`config.mk`:
```
export PLATFORM = ihp-sg13g2
export DESIGN_NAME = memory_bus_arbiter_flat
export DESIGN_NICKNAME = d
export VERILOG_FILES = /design/src/rtl/memory_bus_arbiter_if.sv /design/src/rtl/memory_bus_arbiter.sv /design/src/flat_wrapper.sv
export SDC_FILE = /design/constraint.sdc
export NUM_CORES = 1
export LEC_CHECK = 0
export BUFFER_PORTS_ARGS = -buffer_cell sg13g2_buf_2
export CAP_MARGIN = 20
export CORE_UTILIZATION = 50
export CTS_CLUSTER_SIZE = 4
export DETAILED_ROUTE_END_ITERATION = 8
export PLACE_DENSITY = 0.79
export SKIP_LAST_GASP = 1
export SLEW_MARGIN = 20
export SYNTH_ARGS = -nofsm -noshare
export SYNTH_HDL_FRONTEND = slang
export SYNTH_SLANG_ARGS = --single-unit
export TNS_END_PERCENT = 20
```
`constraint.sdc`:
```
create_clock -name clk -period 1.7 [get_ports clk]
set_clock_uncertainty 0.05 [all_clocks]
set_input_delay 0.255 -clock clk [delete_from_list [all_inputs] [get_ports clk]]
set_output_delay 0.255 -clock clk [all_outputs]
set_load 0.02 [all_outputs]
```
`src/rtl/memory_bus_arbiter_if.sv`:
```
// Bundle of the two requester ports and the memory_controller port of memory_bus_arbiter.
// The arbiter side uses modport slave; requesters and the memory model use modport master.
`ifndef MEMORY_DEPTH
`define MEMORY_DEPTH 8
`endif
`ifndef MEMORY_WIDTH
`define MEMORY_WIDTH 8
`endif

interface memory_bus_arbiter_if #(
  parameter int ADDR_W = `MEMORY_DEPTH,
  parameter int DATA_W = `MEMORY_WIDTH
);
  logic              m0_req;
  logic              m0_we;
  logic [ADDR_W-1:0] m0_addr;
  logic [DATA_W-1:0] m0_wdata;
  logic              m0_gnt;
  logic              m0_rvalid;
  logic [DATA_W-1:0] m0_rdata;

  logic              m1_req;
  logic              m1_we;
  logic [ADDR_W-1:0] m1_addr;
  logic [DATA_W-1:0] m1_wdata;
  logic              m1_gnt;
  logic              m1_rvalid;
  logic [DATA_W-1:0] m1_rdata;

  logic [ADDR_W-1:0] memory_read_address;
  logic [DATA_W-1:0] memory_read_data;
  logic [ADDR_W-1:0] memory_write_address;
  logic [DATA_W-1:0] memory_write_data;
  logic              memory_write_enable;

  modport slave (
    input  m0_req, m0_we, m0_addr, m0_wdata,
    input  m1_req, m1_we, m1_addr, m1_wdata,
    input  memory_read_data,
    output m0_gnt, m0_rvalid, m0_rdata,
    output m1_gnt, m1_rvalid, m1_rdata,
    output memory_read_address, memory_write_address, memory_write_data, memory_write_enable
  );

  modport master (
    output m0_req, m0_we, m0_addr, m0_wdata,
    output m1_req, m1_we, m1_addr, m1_wdata,
    output memory_read_data,
    input  m0_gnt, m0_rvalid, m0_rdata,
    input  m1_gnt, m1_rvalid, m1_rdata,
    input  memory_read_address, memory_write_address, memory_write_data, memory_write_enable
  );
endinterface

```
`src/rtl/memory_bus_arbiter.sv`:
```
// Two-requester arbiter in front of a single-port memory_controller, one access in flight.
// Define MEMORY_BUS_ARBITER_RR_EN for round-robin tie-breaking; otherwise requester 0 always wins.
`ifndef MEMORY_DEPTH
`define MEMORY_DEPTH 8
`endif
`ifndef MEMORY_WIDTH
`define MEMORY_WIDTH 8
`endif

module memory_bus_arbiter #(
  parameter int ADDR_W = `MEMORY_DEPTH,
  parameter int DATA_W = `MEMORY_WIDTH,
  parameter int RD_LAT = 1
) (
  input logic                 clk,
  input logic                 rst_n,
  memory_bus_arbiter_if.slave bus
);

  typedef enum logic [1:0] {IDLE, ACCESS, RWAIT} state_t;

  state_t            state, state_nxt;
  logic              cur_we, cur_we_nxt;
  logic              cur_id, cur_id_nxt;
  logic [2:0]        cnt, cnt_nxt;
  logic [1:0]        gnt, gnt_nxt;
  logic [1:0]        rvalid, rvalid_nxt;
  logic [DATA_W-1:0] rdata0, rdata0_nxt;
  logic [DATA_W-1:0] rdata1, rdata1_nxt;
  logic [ADDR_W-1:0] rd_addr, rd_addr_nxt;
  logic [ADDR_W-1:0] wr_addr, wr_addr_nxt;
  logic [DATA_W-1:0] wr_data, wr_data_nxt;
  logic              wr_en, wr_en_nxt;

  logic              win;
  logic              sel_we;
  logic [ADDR_W-1:0] sel_addr;
  logic [DATA_W-1:0] sel_wdata;

`ifdef MEMORY_BUS_ARBITER_RR_EN
  // prio names the requester that wins the next tie; it flips away from every grantee.
  logic prio, prio_nxt;
  assign win = bus.m1_req & (~bus.m0_req | prio);
`else
  assign win = bus.m1_req & ~bus.m0_req;
`endif

  assign sel_we    = win ? bus.m1_we    : bus.m0_we;
  assign sel_addr  = win ? bus.m1_addr  : bus.m0_addr;
  assign sel_wdata = win ? bus.m1_wdata : bus.m0_wdata;

  always_comb begin
    state_nxt   = state;
    cur_we_nxt  = cur_we;
    cur_id_nxt  = cur_id;
    cnt_nxt     = cnt;
    gnt_nxt     = 2'b00;
    rvalid_nxt  = 2'b00;
    rdata0_nxt  = rdata0;
    rdata1_nxt  = rdata1;
    rd_addr_nxt = rd_addr;
    wr_addr_nxt = wr_addr;
    wr_data_nxt = wr_data;
    wr_en_nxt   = 1'b0;
`ifdef MEMORY_BUS_ARBITER_RR_EN
    prio_nxt    = prio;
`endif
    case (state)
      IDLE: begin
        if (bus.m0_req || bus.m1_req) begin
          state_nxt    = ACCESS;
          cur_id_nxt   = win;
          cur_we_nxt   = sel_we;
          gnt_nxt[win] = 1'b1;
`ifdef MEMORY_BUS_ARBITER_RR_EN
          prio_nxt     = ~win;
`endif
          // Outputs are registered, so the access is set up on the edge that enters ACCESS.
          if (sel_we) begin
            wr_en_nxt   = 1'b1;
            wr_addr_nxt = sel_addr;
            wr_data_nxt = sel_wdata;
          end else begin
            rd_addr_nxt = sel_addr;
          end
        end
      end
      ACCESS: begin
        if (cur_we) begin
          state_nxt = IDLE;
        end else begin
          state_nxt = RWAIT;
          cnt_nxt   = 3'd0;
        end
      end
      RWAIT: begin
        if (cnt == 3'(RD_LAT - 1)) begin
          state_nxt          = IDLE;
          rvalid_nxt[cur_id] = 1'b1;
          if (cur_id) rdata1_nxt = bus.memory_read_data;
          else        rdata0_nxt = bus.memory_read_data;
        end else begin
          cnt_nxt = cnt + 3'd1;
        end
      end
      default: state_nxt = IDLE;
    endcase
  end

  always_ff @(posedge clk) begin
    if (!rst_n) begin
      state   <= IDLE;
      cur_we  <= 1'b0;
      cur_id  <= 1'b0;
      cnt     <= 3'd0;
      gnt     <= 2'b00;
      rvalid  <= 2'b00;
      rdata0  <= '0;
      rdata1  <= '0;
      rd_addr <= '0;
      wr_addr <= '0;
      wr_data <= '0;
      wr_en   <= 1'b0;
`ifdef MEMORY_BUS_ARBITER_RR_EN
      prio    <= 1'b0;
`endif
    end else begin
      state   <= state_nxt;
      cur_we  <= cur_we_nxt;
      cur_id  <= cur_id_nxt;
      cnt     <= cnt_nxt;
      gnt     <= gnt_nxt;
      rvalid  <= rvalid_nxt;
      rdata0  <= rdata0_nxt;
      rdata1  <= rdata1_nxt;
      rd_addr <= rd_addr_nxt;
      wr_addr <= wr_addr_nxt;
      wr_data <= wr_data_nxt;
      wr_en   <= wr_en_nxt;
`ifdef MEMORY_BUS_ARBITER_RR_EN
      prio    <= prio_nxt;
`endif
    end
  end

  assign bus.m0_gnt               = gnt[0];
  assign bus.m1_gnt               = gnt[1];
  assign bus.m0_rvalid            = rvalid[0];
  assign bus.m1_rvalid            = rvalid[1];
  assign bus.m0_rdata             = rdata0;
  assign bus.m1_rdata             = rdata1;
  assign bus.memory_read_address  = rd_addr;
  assign bus.memory_write_address = wr_addr;
  assign bus.memory_write_data    = wr_data;
  assign bus.memory_write_enable  = wr_en;

endmodule
```
`src/flat_wrapper.sv`:
```
// flat-port wrapper written by rule: the top's interface ports become plain ports
module memory_bus_arbiter_flat 
#(
  parameter int ADDR_W = `MEMORY_DEPTH,
  parameter int DATA_W = `MEMORY_WIDTH,
  parameter int RD_LAT = 1
)
  (clk, rst_n, bus_m0_req, bus_m0_we, bus_m0_addr, bus_m0_wdata, bus_m1_req, bus_m1_we, bus_m1_addr, bus_m1_wdata, bus_memory_read_data, bus_m0_gnt, bus_m0_rvalid, bus_m0_rdata, bus_m1_gnt, bus_m1_rvalid, bus_m1_rdata, bus_memory_read_address, bus_memory_write_address, bus_memory_write_data, bus_memory_write_enable);
  memory_bus_arbiter_if #(.ADDR_W(ADDR_W), .DATA_W(DATA_W)) bus_i ();
  input logic clk;
  input logic rst_n;
  input wire logic [$bits(bus_i.m0_req)-1:0] bus_m0_req;
  input wire logic [$bits(bus_i.m0_we)-1:0] bus_m0_we;
  input wire logic [$bits(bus_i.m0_addr)-1:0] bus_m0_addr;
  input wire logic [$bits(bus_i.m0_wdata)-1:0] bus_m0_wdata;
  input wire logic [$bits(bus_i.m1_req)-1:0] bus_m1_req;
  input wire logic [$bits(bus_i.m1_we)-1:0] bus_m1_we;
  input wire logic [$bits(bus_i.m1_addr)-1:0] bus_m1_addr;
  input wire logic [$bits(bus_i.m1_wdata)-1:0] bus_m1_wdata;
  input wire logic [$bits(bus_i.memory_read_data)-1:0] bus_memory_read_data;
  output wire logic [$bits(bus_i.m0_gnt)-1:0] bus_m0_gnt;
  output wire logic [$bits(bus_i.m0_rvalid)-1:0] bus_m0_rvalid;
  output wire logic [$bits(bus_i.m0_rdata)-1:0] bus_m0_rdata;
  output wire logic [$bits(bus_i.m1_gnt)-1:0] bus_m1_gnt;
  output wire logic [$bits(bus_i.m1_rvalid)-1:0] bus_m1_rvalid;
  output wire logic [$bits(bus_i.m1_rdata)-1:0] bus_m1_rdata;
  output wire logic [$bits(bus_i.memory_read_address)-1:0] bus_memory_read_address;
  output wire logic [$bits(bus_i.memory_write_address)-1:0] bus_memory_write_address;
  output wire logic [$bits(bus_i.memory_write_data)-1:0] bus_memory_write_data;
  output wire logic [$bits(bus_i.memory_write_enable)-1:0] bus_memory_write_enable;
  assign bus_i.m0_req = bus_m0_req;
  assign bus_i.m0_we = bus_m0_we;
  assign bus_i.m0_addr = bus_m0_addr;
  assign bus_i.m0_wdata = bus_m0_wdata;
  assign bus_i.m1_req = bus_m1_req;
  assign bus_i.m1_we = bus_m1_we;
  assign bus_i.m1_addr = bus_m1_addr;
  assign bus_i.m1_wdata = bus_m1_wdata;
  assign bus_i.memory_read_data = bus_memory_read_data;
  assign bus_m0_gnt = bus_i.m0_gnt;
  assign bus_m0_rvalid = bus_i.m0_rvalid;
  assign bus_m0_rdata = bus_i.m0_rdata;
  assign bus_m1_gnt = bus_i.m1_gnt;
  assign bus_m1_rvalid = bus_i.m1_rvalid;
  assign bus_m1_rdata = bus_i.m1_rdata;
  assign bus_memory_read_address = bus_i.memory_read_address;
  assign bus_memory_write_address = bus_i.memory_write_address;
  assign bus_memory_write_data = bus_i.memory_write_data;
  assign bus_memory_write_enable = bus_i.memory_write_enable;
  memory_bus_arbiter #(.ADDR_W(ADDR_W), .DATA_W(DATA_W), .RD_LAT(RD_LAT)) u_core (.clk(clk), .rst_n(rst_n), .bus(bus_i));
endmodule
```
Word level (Yosys, flattened, before mapping)
Cells that the tools add are included.
- reductions and logical operators: 15
- magnitude comparators: 4
- muxes and demuxes: 15
- add/subtract/negate cells: 1
- equal/unequal tests: 6
- bitwise gates (word level): 4
- operators by type and width (kind ; count):
    $reduce_and 3->1 ; 7
    $mux 8 ; 2
    $mux 2 ; 3
    $mux 3 ; 2
    $pmux 2 s3 ; 1
    $pmux 3 s2 ; 1
    $lt 1x2->1 const B ; 2
    $mux 1 ; 4
    $ne 2x1->1 const B ; 2
    $ne 2x2->1 const B ; 2
    $reduce_and 2->1 ; 2
    $add 3x1->3 const B ; 1
    $logic_not 3->1 ; 1
    $not 1->1 ; 3
    $demux 1 s1 ; 2
    $eq 2x1->1 const B ; 1
    $eq 2x2->1 const B ; 1
    $ge 1x1->1 const B ; 2
    $logic_and 1x1->1 ; 2
    $logic_not 2->1 ; 1
    $reduce_bool 2->1 ; 1
    $and 1x1->1 ; 1
    $logic_or 1x1->1 ; 1
- register bits: 52
- logic and storage cells: 57
- output and inout bits: 45
- bits of input ports: 46

Depth between registers and ports, before layout
Gate-level depths: netlist of the first run.
- depth in word-level cells: 6
- mapped depth: 7
- gate-level depth less buffers: 4

Least setup slack after synthesis of the first run
No wires, ideal clock.
- path type: input to register
- start point: in bus_m1_req
- end point: reg u_core.rd_addr[7], in the netlist u_core.bus.memory_read_address[7]
- path buffers: 2
- cell stages on the path: 6
- path slack: 670 ps
- setup time: 122 ps
- required time: 1528 ps
- data arrival time: 858 ps
- path through: nor2b_2 buf_8 buf_8 mux2_1 and2_1 mux2_1
- longest elaborated chain between the ends: 4
- elaborated cells on any way between the ends: 6
- those cells by class: mux (2); bitwise (2); reduce/logical (2)
- ends and longest elaborated chain (what ; RTL line ; text):
    start, declared ; flat_wrapper.sv:16 ; input wire logic [$bits(bus_i.m1_req)-1:0] bus_m1_req;
    $and 1x1->1 ; memory_bus_arbiter.sv:45 ; assign win = bus.m1_req & ~bus.m0_req;
    $mux 1 ; memory_bus_arbiter.sv:48 ; assign sel_we = win ? bus.m1_we : bus.m0_we;
    $not 1->1 (no line) ; n/a ;
    $reduce_and 3->1 (no line) ; n/a ;
    end signal, assigned ; memory_bus_arbiter.sv:136 ; rd_addr <= rd_addr_nxt;
    end, declared ; memory_bus_arbiter.sv:30 ; logic [ADDR_W-1:0] rd_addr, rd_addr_nxt;
Parallel ways exist; a longest one is shown, timed or not.
A chain may end at the register's enable or synchronous reset.

Worst setup path after layout of the first run
- start point: reg u_core.state[0]
- end point: reg u_core.rdata1[6], in the netlist u_core.bus.m1_rdata[6]
- longest elaborated chain between the ends: 2
- ends and longest elaborated chain (what ; RTL line ; text):
    start, declared ; memory_bus_arbiter.sv:22 ; state_t state, state_nxt;
    start signal, assigned ; memory_bus_arbiter.sv:128 ; state <= state_nxt;
    $eq 2x2->1 ; memory_bus_arbiter.sv:68 ; case (state)
    $reduce_and 3->1 (no line) ; n/a ;
    end signal, assigned ; memory_bus_arbiter.sv:135 ; rdata1 <= rdata1_nxt;
    end, declared ; memory_bus_arbiter.sv:29 ; logic [DATA_W-1:0] rdata1, rdata1_nxt;
Every way passes these cells.

==> results of run 1 <==
[sequential cells by signal, indices dropped and copies added (netlist names), 2 cells and up]
name / count
u_core.bus.m0_rdata: 8
u_core.bus.m1_rdata: 8
u_core.bus.memory_read_address: 8
u_core.bus.memory_write_address: 8
u_core.bus.memory_write_data: 8
u_core.cnt: 3
u_core.gnt: 2
u_core.rvalid: 2
u_core.state: 2
[power by group]
group	switching, mW	total (mW)	internal [mW]
Sequential	0.0215	1.75	1.73
Clock	0.260	0.463	0.202
Combinational	0.154	0.283	0.128
[logic make-up (layout without fill, tap and decap cells)]
kind of cell / Yosys count / in the layout / share of synthesized area [%]
flip-flops: 52 / 52 / 53.14
multiplexers: 24 / 24 / 9.198
AND/OR/NAND/NOR: 102 / 102 / 18.36
other: 1 / 52 / 0.1514
XOR/XNOR: 1 / 1 / 0.3028
AO/OA/AOI/OAI: 47 / 47 / 9.273
buffers and inverters: 25 / 142 / 9.576
[worst reg2reg max path, delay by kind of cell (launching register included)]
family                 cells  stage delay [ns]
DFF                        1             0.18
buffers and inverters      2             0.36
AOI/OAI and AO/OA          1             0.05
and+or+nand+nor            3             0.51
[cells in the final DEF (no fill, tap or decap), types with 2 or more instances in the layout]
master    instances
nand3_1          36
buf_2            90
inv_1             8
a21o_1            2
nand2_1          28
mux2_1           21
o21ai_1          40
mux2_2            3
buf_1            35
tiehi            52
nor2b_2           2
nand4_1           2
nor2_1            8
a21oi_1           3
nor2b_1           4
buf_4             9
and2_1           18
dfrbpq_1         52
[metrics by stage]
step | cell area, um^2 | hold WS (ns) | util, % | worst slack [ns]
after detailed placement | 5797 | 0.2300 | 62.96 | 0.2891
after global placement | 5797 | 0.2266 | 62.96 | 0.3393
after global routing | 5949 | 0.1416 | 64.61 | 0.3445
after CTS | 5949 | 0.1494 | 64.61 | 0.4409
after floorplan | 5164 | 0.2436 | - | 0.6701
final | 5949 | 0.1617 | 64.61 | 0.4445
[metal layers]
| layer | track usage [%] | routed length [um] | up-vias |
|---|---|---|---|
| Metal1 | - | - | 1189 |
| Metal2 | 18.13 | 4708 | 859 |
| Metal3 | 11.08 | 4053 | 17 |
| Metal4 | 0 | 104 | 0 |
| Metal5 | 0 | 0 | - |
[final cells by class]
type / count / area share (%)
tie cells: 52 / 6.343
repair buffers: 125 / 17.99
inverters: 4 / 0.3660
flip-flops and latches: 52 / 42.82
clock inverters: 4 / 0.3660
clock buffers: 9 / 2.196
multi-input cells: 174 / 29.92
[worst min path at each step]
stage                                  startpoint                     end  slack [ns]  depth (start not counted)
final                     bus_memory_read_data[5]  u_core.bus.m0_rdata[5]        0.16                          3
after global routing      bus_memory_read_data[3]  u_core.bus.m0_rdata[3]        0.14                          3
after CTS                 bus_memory_read_data[4]  u_core.bus.m0_rdata[4]        0.15                          3
after detailed placement   u_core.bus.m0_rdata[5]  u_core.bus.m0_rdata[5]        0.23                          2
after global placement     u_core.bus.m1_rdata[6]  u_core.bus.m1_rdata[6]        0.23                          2
after floorplan                     u_core.cur_id           u_core.cur_id        0.24                          2
==> run summary, run 1 <==
Routed Antenna Nets - 0
full die area - 17,670 um^2
CP max stage delay - 0.31 ns
Worst R2R End - u_core.bus.m1_rdata[6]
MaxCap Viol Count - 0
routed via count - 2,065
CP Launch Type - flop
crit path from - u_core.state[0]
Initial DRT Pass Iterations - 4
max-fanout violation count - 0
Synth area leader - dfrbpq_1
initial antenna violation count - 0
Stages on worst setup path - 6
Die Span X - 132.9 um
CP max FO - 8
Max-slew headroom - 88.11%
reg2reg setup slack - 0.44 ns
Synth top area share - 53.14%
Seq cells post-synth - 52
Worst Path Arrival - 1.31 ns
final worst-path cycle share - 73.85%
RSZ-0062 raised after global routing - false
Slew @ Worst Pin - 0.2980 ns
Seq/Total Area, Yosys - 53.14%
area grow syn2layout - 24.11%
Critical Path Slowest Stage Cell - nand4_1
dpl cells - 407
final wirelength - 8.866 mm
Ys Warns - 1
total clock sinks - 52
Tmin final - 1.255 ns
Power Total - 2.495 mW
origin of the critical flop-to-flop path - u_core.state[0]
Buf+Inv Stages, Crit Path - 2
Placer Congestion - 0.5726
DP Wirelength - 7.345 mm
Port Buf Inserts - 90
Post-synth top cells - dfrbpq_1 (52), o21ai_1 (40), nand3_1 (36), nand2_1 (28), mux2_1 (21)
CTS root buf - buf_4
Core Area - 9208 um^2
CTS tree - done
CP required - 1.76 ns
Peak VDD IR - 0.003602 V
pin count of the biggest net entering global routing - 9
Num CTS Buffers - 9
# hold bufs at CTS - 0
share of cells above drive strength 1 - 25.24%
final hold violation count - 0
Sequential Area - 2547 um^2
first-pass GRT wire length - 13.98 mm
Final setup viols - 0
post-synthesis cell count - 252
fin. max-slew vios - 0
post_cts resized - 0
DR vias/cell - 4.917
area of the multi-input gates - 1780 um^2
Syn Area/Cell - 19.02 um^2
vias in the first global route - 2,218
Layout Cells excl Fill - 420
num rows - 25
initial core utilization - 52.06%
postcts setup bufs - 0
# nets final - 464
Pwr per Cell Area - 419.4 nW/um^2
overall global routing resource usage - 7.089%
# Taps - 0
status - finished clean
most frequent cell after synthesis - dfrbpq_1
WL per Instance - 21.11 um
Worst-Skew Late Latency - 0.23 ns
htree depth - 3
total grt overflow - 0
DRT iter0 DRCs - 116
setup tns final - 0 ns
CP cell instances - buf_1 > nor2b_2 > nand4_1 > buf_1 > nand3_1 > o21ai_1
crit path kind - flop to flop
CP delay by family, top - simple AND/OR/NAND/NOR gates
ys flop type - dfrbpq_1
Register-to-Register Path Depth - 6
synth top area cells - dfrbpq_1 (53%), mux2_1 (7.9%), o21ai_1 (7.6%), nand3_1 (6.8%), buf_8 (5.4%)
ANT cells - 0
IO Count - 91
leakage - 232.5 nW
crit path to - u_core.bus.m1_rdata[6]
maximum clock rate - 0.7965 GHz
# DRC - 0
clk slew on worst S/H paths - 0.05 ns
synthesized area - 4794 um^2
chip height - 132.9 um
Yosys cell types - 26
Fill cells - 484
cell repeated most along the worst path - buf_1
crit end category - flop
hold crit path type - input port to flop
CTS max path bufs - 2
No activity file was read; power rests on OpenSTA's default activity.
==> inputs of run 2 (changes only) <==
CORE_UTILIZATION = 47   (was 50)
PLACE_DENSITY = 0.78   (was 0.79)
clock period = 1.15 ns   (was 1.7 ns; I/O delays follow)
==> run 2 against run 1 <==
  * Design area grew 1.5%
  * Hold slack lost 0.078 ns
  * Sequential power grew 48%
  * Combinational power grew 54%
  * Sequential share of layout area shrank 0.64 points
  * Total power grew 48%
  * Wire length grew 2.6%
  * Non-clock buffer count grew 1
  * Critical path depth shrank 1
  * Worst setup slack lost 0.34 ns
==> run summary, run 2 (same netlist as run 1, synthesis figures left out) <==
status - finished clean
Max-slew headroom - 93.04% (+4.9 points)
Reg power frac - 70.0% (about the same)
Peak VDD IR - 0.006004 V (+67%)
# DRC - 0 (unchanged)
leakage - 270.6 nW (+16%)
Worst Path Arrival - 1.09 ns (-0.22 ns)
initial antenna violation count - 0 (unchanged)
Critical Path Slowest Stage Cell - dfrbpq_1
CTS root buf - buf_4
CP Launch Type - flop
hold_sp - bus_memory_read_data[0]
Sw Pwr - 0.6391 mW (+47%)
overall global routing resource usage - 6.783% (-0.31 points)
Layout Cells excl Fill - 421 (+0.24%)
final worst-path cycle share - 90.64% (+17 points)
Final Instance Area - 6040 um^2 (+1.5%)
maximum clock rate - 0.9593 GHz (+20%)
Final setup viols - 0 (unchanged)
Initial DRT Pass Iterations - 4 (unchanged)
Core Area - 9859 um^2 (+7.1%)
post_cts resized - 0 (unchanged)
# Taps - 0 (unchanged)
initial core utilization - 48.62% (-3.4 points)
Area after DPL - 5888 um^2 (+1.6%)
share of cells above drive strength 1 - 28.27% (+3.0 points)
Slew @ Worst Pin - 0.1746 ns (-0.1234 ns)
CP cell instances - nor2b_2 > nand4_1 > buf_4 > buf_2 > o21ai_1
Die Span X - 136.0 um (+2.3%)
Pwr per Cell Area - 612.7 nW/um^2 (+46%)
CP max stage delay - 0.22 ns (-0.09 ns)
first-pass GRT wire length - 13.75 mm (-1.6%)
pin count of the biggest net entering global routing - 9 (unchanged)
WL per Instance - 21.61 um (+2.4%)
Worst-Skew Late Latency - 0.23 ns (about the same)
DP Wirelength - 7.605 mm (+3.6%)
Comb power frac - 11.8% (+0.5 points)
CTS tree - done
MaxCap Viol Count - 0 (unchanged)
Port Buf Inserts - 90 (unchanged)
crit path from - u_core.state[1]
chip height - 136.0 um (+2.3%)
Num CTS Buffers - 9 (unchanged)
crit path to - u_core.bus.m1_rdata[2]
DRT iter0 DRCs - 108 (-6.9%)
area grow syn2layout - 26.00%
final wirelength - 9.096 mm (+2.6%)
crit path kind - flop to flop
routed via count - 2,079 (+0.68%)
# nets final - 465 (+0.22%)
Register-to-Register Path Depth - 5 (-1)
Worst R2R End - u_core.bus.m1_rdata[2]
hold crit path type - input port to flop
cell-internal power - 3.062 mW (+49%)
total clock sinks - 52 (unchanged)
clk slew on worst S/H paths - 0.05 ns (about the same)
CTS max path bufs - 2 (unchanged)
total grt overflow - 0 (unchanged)
crit end category - flop
htree depth - 3 (unchanged)
full die area - 18,490 um^2 (+4.7%)
# hold bufs at CTS - 0 (unchanged)
Routed Antenna Nets - 0 (unchanged)
setup tns final - 0 ns (unchanged)
reg2reg setup slack - 0.11 ns (-0.34 ns)
DR vias/cell - 4.938 (+0.44%)
Placer Congestion - 0.5629 (-1.7%)
final hold violation count - 0 (unchanged)
most common cell after layout, fill and taps aside - buf_2
dpl cells - 408 (+0.25%)
most frequent cells in the layout - buf_2 (97), dfrbpq_1 (52), tiehi (52), o21ai_1 (40), nand3_1 (36)
ANT cells - 0 (unchanged)
switching part of the total - 17.27% (-0.21 points)
CP max FO - 8 (unchanged)
fin. max-slew vios - 0 (unchanged)
RSZ-0062 raised after global routing - false
postcts setup bufs - 0 (unchanged)
max-fanout violation count - 0 (unchanged)
vias in the first global route - 2,199 (-0.86%)
CP required - 1.20 ns (-0.56 ns)
num rows - 26 (+4.0%)
Clock power frac - 18.2% (-0.3 points)
origin of the critical flop-to-flop path - u_core.state[1]
Tmin final - 1.042 ns (-0.2131 ns)
IO Count - 91 (unchanged)
[run 2: through the flow]
step                total power [mW]  utilization [%]  hold slack (ns)  setup WS [ns]
finish                         3.701            61.26          0.08360         0.1076
CTS                            3.732            61.26          0.06950         0.1038
detailed placement             3.062            59.72           0.2343        0.05867
global route                   3.848            61.26          0.05469        0.02951
floorplan                      2.934                -           0.2063         0.1651
global placement               3.051            59.72           0.2236        0.07760
[run 2: how the worst min path moves through the flow]
stage                                  end  slack [ns]  depth (start not counted)
finish              u_core.bus.m1_rdata[0]        0.08                          3
global route        u_core.bus.m0_rdata[4]        0.05                          3
CTS                 u_core.bus.m0_rdata[4]        0.07                          3
detailed placement  u_core.bus.m0_rdata[7]        0.23                          2
global placement    u_core.bus.m1_rdata[4]        0.22                          2
floorplan                    u_core.cur_id        0.21                          1
[run 2: power by group through the flow]
stage | clock, mW | combinational, mW | sequential [mW]
global placement | 0 | 0.429 | 2.62
floorplan | 0 | 0.274 | 2.66
global route | 0.775 | 0.478 | 2.59
CTS | 0.704 | 0.437 | 2.59
detailed placement | 0 | 0.436 | 2.63
finish | 0.675 | 0.436 | 2.59
[run 2: area by class of cell]
class | instances | area [um^2]
fillers | 533 | 3819
flip-flops and latches | 52 | 2547
multi-input cells | 174 | 1780
repair buffers | 126 | 1161
tie cells | 52 | 377.4
clock buffers | 9 | 130.6
clock inverters | 4 | 21.77
inverters | 4 | 21.77
[run 2: worst max-delay path: cells and delay by family, from the launching register on]
family	cells	cell delay, ns
AND/OR/NAND/NOR	2	0.30
buffers and inverters	2	0.24
flip-flops	1	0.22
AO/OA/AOI/OAI	1	0.10
[run 2: per-layer routing]
layer | GRT usage [%] | up-vias | wire length, um
Metal2 | 16.78 | 872 | 4839
Metal4 | 0 | 0 | 75
Metal3 | 11.00 | 21 | 4182
Metal1 | - | 1186 | -
Metal5 | 0 | - | 0
==> inputs of run 3 (changes only) <==
CORE_UTILIZATION = 50   (was 47)
PLACE_DENSITY = 0.79   (was 0.78)
clock period = 1 ns   (was 1.15 ns; I/O delays follow)
==> run 3 against run 2 <==
  * Cell count is 4.8% higher
  * Design area is 3.9% higher
  * Die area is 4.5% lower
  * Sequential cell count stayed put
  * Largest cell class unchanged
  * Critical path depth is 1 higher
==> run summary, run 3 (same netlist as run 1, synthesis figures left out) <==
Critical Path Slowest Stage Cell - dfrbpq_2
Metal4 WL - 117 um (+56%)
final hold violation count - 0 (unchanged)
max-fanout violation count - 0 (unchanged)
hold crit path type - input port to flop
pin count of the biggest net entering global routing - 9 (unchanged)
DRT iter0 DRCs - 148 (+37%)
status - finished clean
full die area - 17,670 um^2 (-4.5%)
Worst R2R End - u_core.bus.m1_rdata[1]
chip height - 132.9 um (-2.3%)
Worst-Skew Late Latency - 0.23 ns (about the same)
Core Area - 9208 um^2 (-6.6%)
DR top layer - Metal4
overall global routing resource usage - 7.233% (+0.45 points)
IO Count - 91 (unchanged)
routed via count - 2,173 (+4.5%)
CTS max path bufs - 2 (unchanged)
WHS Path Cells - 3 (unchanged)
Port Buf Inserts - 90 (unchanged)
initial antenna violation count - 0 (unchanged)
final wirelength - 9.226 mm (+1.4%)
most frequent cells in the layout - buf_2 (94), tiehi (52), dfrbpq_1 (50), o21ai_1 (40), buf_1 (40)
# Taps - 0 (unchanged)
CTS root buf - buf_4
# nets final - 485 (+4.3%)
origin of the critical flop-to-flop path - u_core.state[1]
CP cell instances - nor2b_2 > nand4_1 > buf_4 > buf_8 > nand3_1 > o21ai_1
CP required - 1.05 ns (-0.15 ns)
ANT cells - 0 (unchanged)
total clock sinks - 52 (unchanged)
Initial DRT Pass Iterations - 4 (unchanged)
Die Span X - 132.9 um (-2.3%)
leakage - 218.4 nW (-19%)
DR vias/cell - 4.927 (-0.22%)
Register-to-Register Path Depth - 6 (+1)
hold_sp - bus_memory_read_data[0]
fin. max-slew vios - 0 (unchanged)
Max-slew headroom - 92.97% (about the same)
# hold bufs at CTS - 0 (unchanged)
Placer Congestion - 0.5835 (+3.7%)
Layout Cells excl Fill - 441 (+4.8%)
dpl cells - 423 (+3.7%)
WL Metal3 - 4.088 mm (-2.2%)
Peak VDD IR - 0.005201 V (-13%)
Tmin final - 0.9734 ns (-0.06904 ns)
final worst-path cycle share - 97.34% (+6.7 points)
CP max FO - 8 (unchanged)
vias in the first global route - 2,277 (+3.5%)
# DRC - 0 (unchanged)
htree depth - 3 (unchanged)
share of cells above drive strength 1 - 28.34% (+0.079 points)
Routed Antenna Nets - 0 (unchanged)
CP Launch Type - flop
crit path from - u_core.state[1]
WL per Instance - 20.92 um (-3.2%)
most common cell after layout, fill and taps aside - buf_2
area grow syn2layout - 30.89%
Final setup viols - 0 (unchanged)
Num CTS Buffers - 9 (unchanged)
Pwr per Cell Area - 686.6 nW/um^2 (+12%)
first-pass GRT wire length - 14.16 mm (+3.0%)
Min-Delay Endpoint - u_core.bus.m0_rdata[0]
Slew @ Worst Pin - 0.1764 ns (+0.001753 ns)
num rows - 25 (-3.8%)
MaxCap Viol Count - 0 (unchanged)
total grt overflow - 0 (unchanged)
setup tns final - 0 ns (unchanged)
RSZ-0062 raised after global routing - true
Metal2 wire length - 5.019 mm (+3.7%)
initial core utilization - 52.06% (+3.4 points)
crit end category - flop
DP Wirelength - 7.651 mm (+0.60%)
crit path kind - flop to flop
maximum clock rate - 1.027 GHz (+7.1%)
CP max stage delay - 0.20 ns (-0.02 ns)
CTS tree - done
reg2reg setup slack - 0.03 ns (-0.08 ns)
Worst Path Arrival - 1.03 ns (-0.06 ns)
clk slew on worst S/H paths - 0.05 ns (about the same)
[run 3: changes by cell type in the layout (fill, tap and decap cells not counted), sizes merged]
cell / previous run / this run
buf: 135 / 155
[run 3: area by class of cell]
class	count	area (um^2)
Inverter	4	23.59
Clock buffer	9	130.6
Multi-Input combinational cell	174	1780
Tie cell	52	377.4
Timing Repair Buffer	146	1390
Sequential cell	52	2551
Clock inverter	4	21.77
Fill cell	464	2934
[run 3: timing repair]
item                                    CTS  global route
setup buffers                             3             2
pin swaps                                 1             3
endpoints found under the setup margin    5            33
resized for setup                         1             8
hold endpoints to repair                  0             0
[run 3: through the flow]
stage                     utilization (%)  worst slack (ns)  hold WS [ns]  power, mW  area [um^2]
after global placement              65.38          -0.04984        0.2249      3.528         6020
after global routing                68.14          -0.03282       0.04884      4.481         6274
after detailed placement            65.38          -0.06928        0.2324      3.539         6020
after floorplan                         -           0.01508        0.1838      3.374         5164
after CTS                           67.29          0.001403       0.05041      4.317         6196
final                               68.14           0.02664       0.05969      4.308         6274
[run 3: layer usage]
metal / GRT usage [%] / up-vias
Metal1: - / 1231
Metal2: 18.34 / 908
Metal3: 11.43 / 34
Metal4: 0 / 0
Metal5: 0 / -
[run 3: how the worst max path moves through the flow]
stage,slack (ns),cells past startpoint,to
floorplan,0.02,6,u_core.bus.memory_write_data[4]
global route,-0.03,5,u_core.bus.m1_rdata[0]
detailed placement,-0.07,6,u_core.bus.memory_read_address[2]
CTS,0.001,5,u_core.bus.m1_rdata[1]
finish,0.03,6,u_core.bus.m1_rdata[1]
global placement,-0.05,6,u_core.bus.memory_read_address[7]
[run 3: worst max-delay path, delay by kind of cell (launching register included)]
kind	cells	cell delay, ns
buffers and inverters	2	0.21
DFF	1	0.20
and+or+nand+nor	3	0.31
AOI/OAI and AO/OA	1	0.06
[run 3: where the power goes]
| part | internal, mW | total (mW) | switching (mW) |
|---|---|---|---|
| registers | 2.94 | 2.98 | 0.0372 |
| logic | 0.272 | 0.547 | 0.275 |
| clock network | 0.344 | 0.783 | 0.439 |
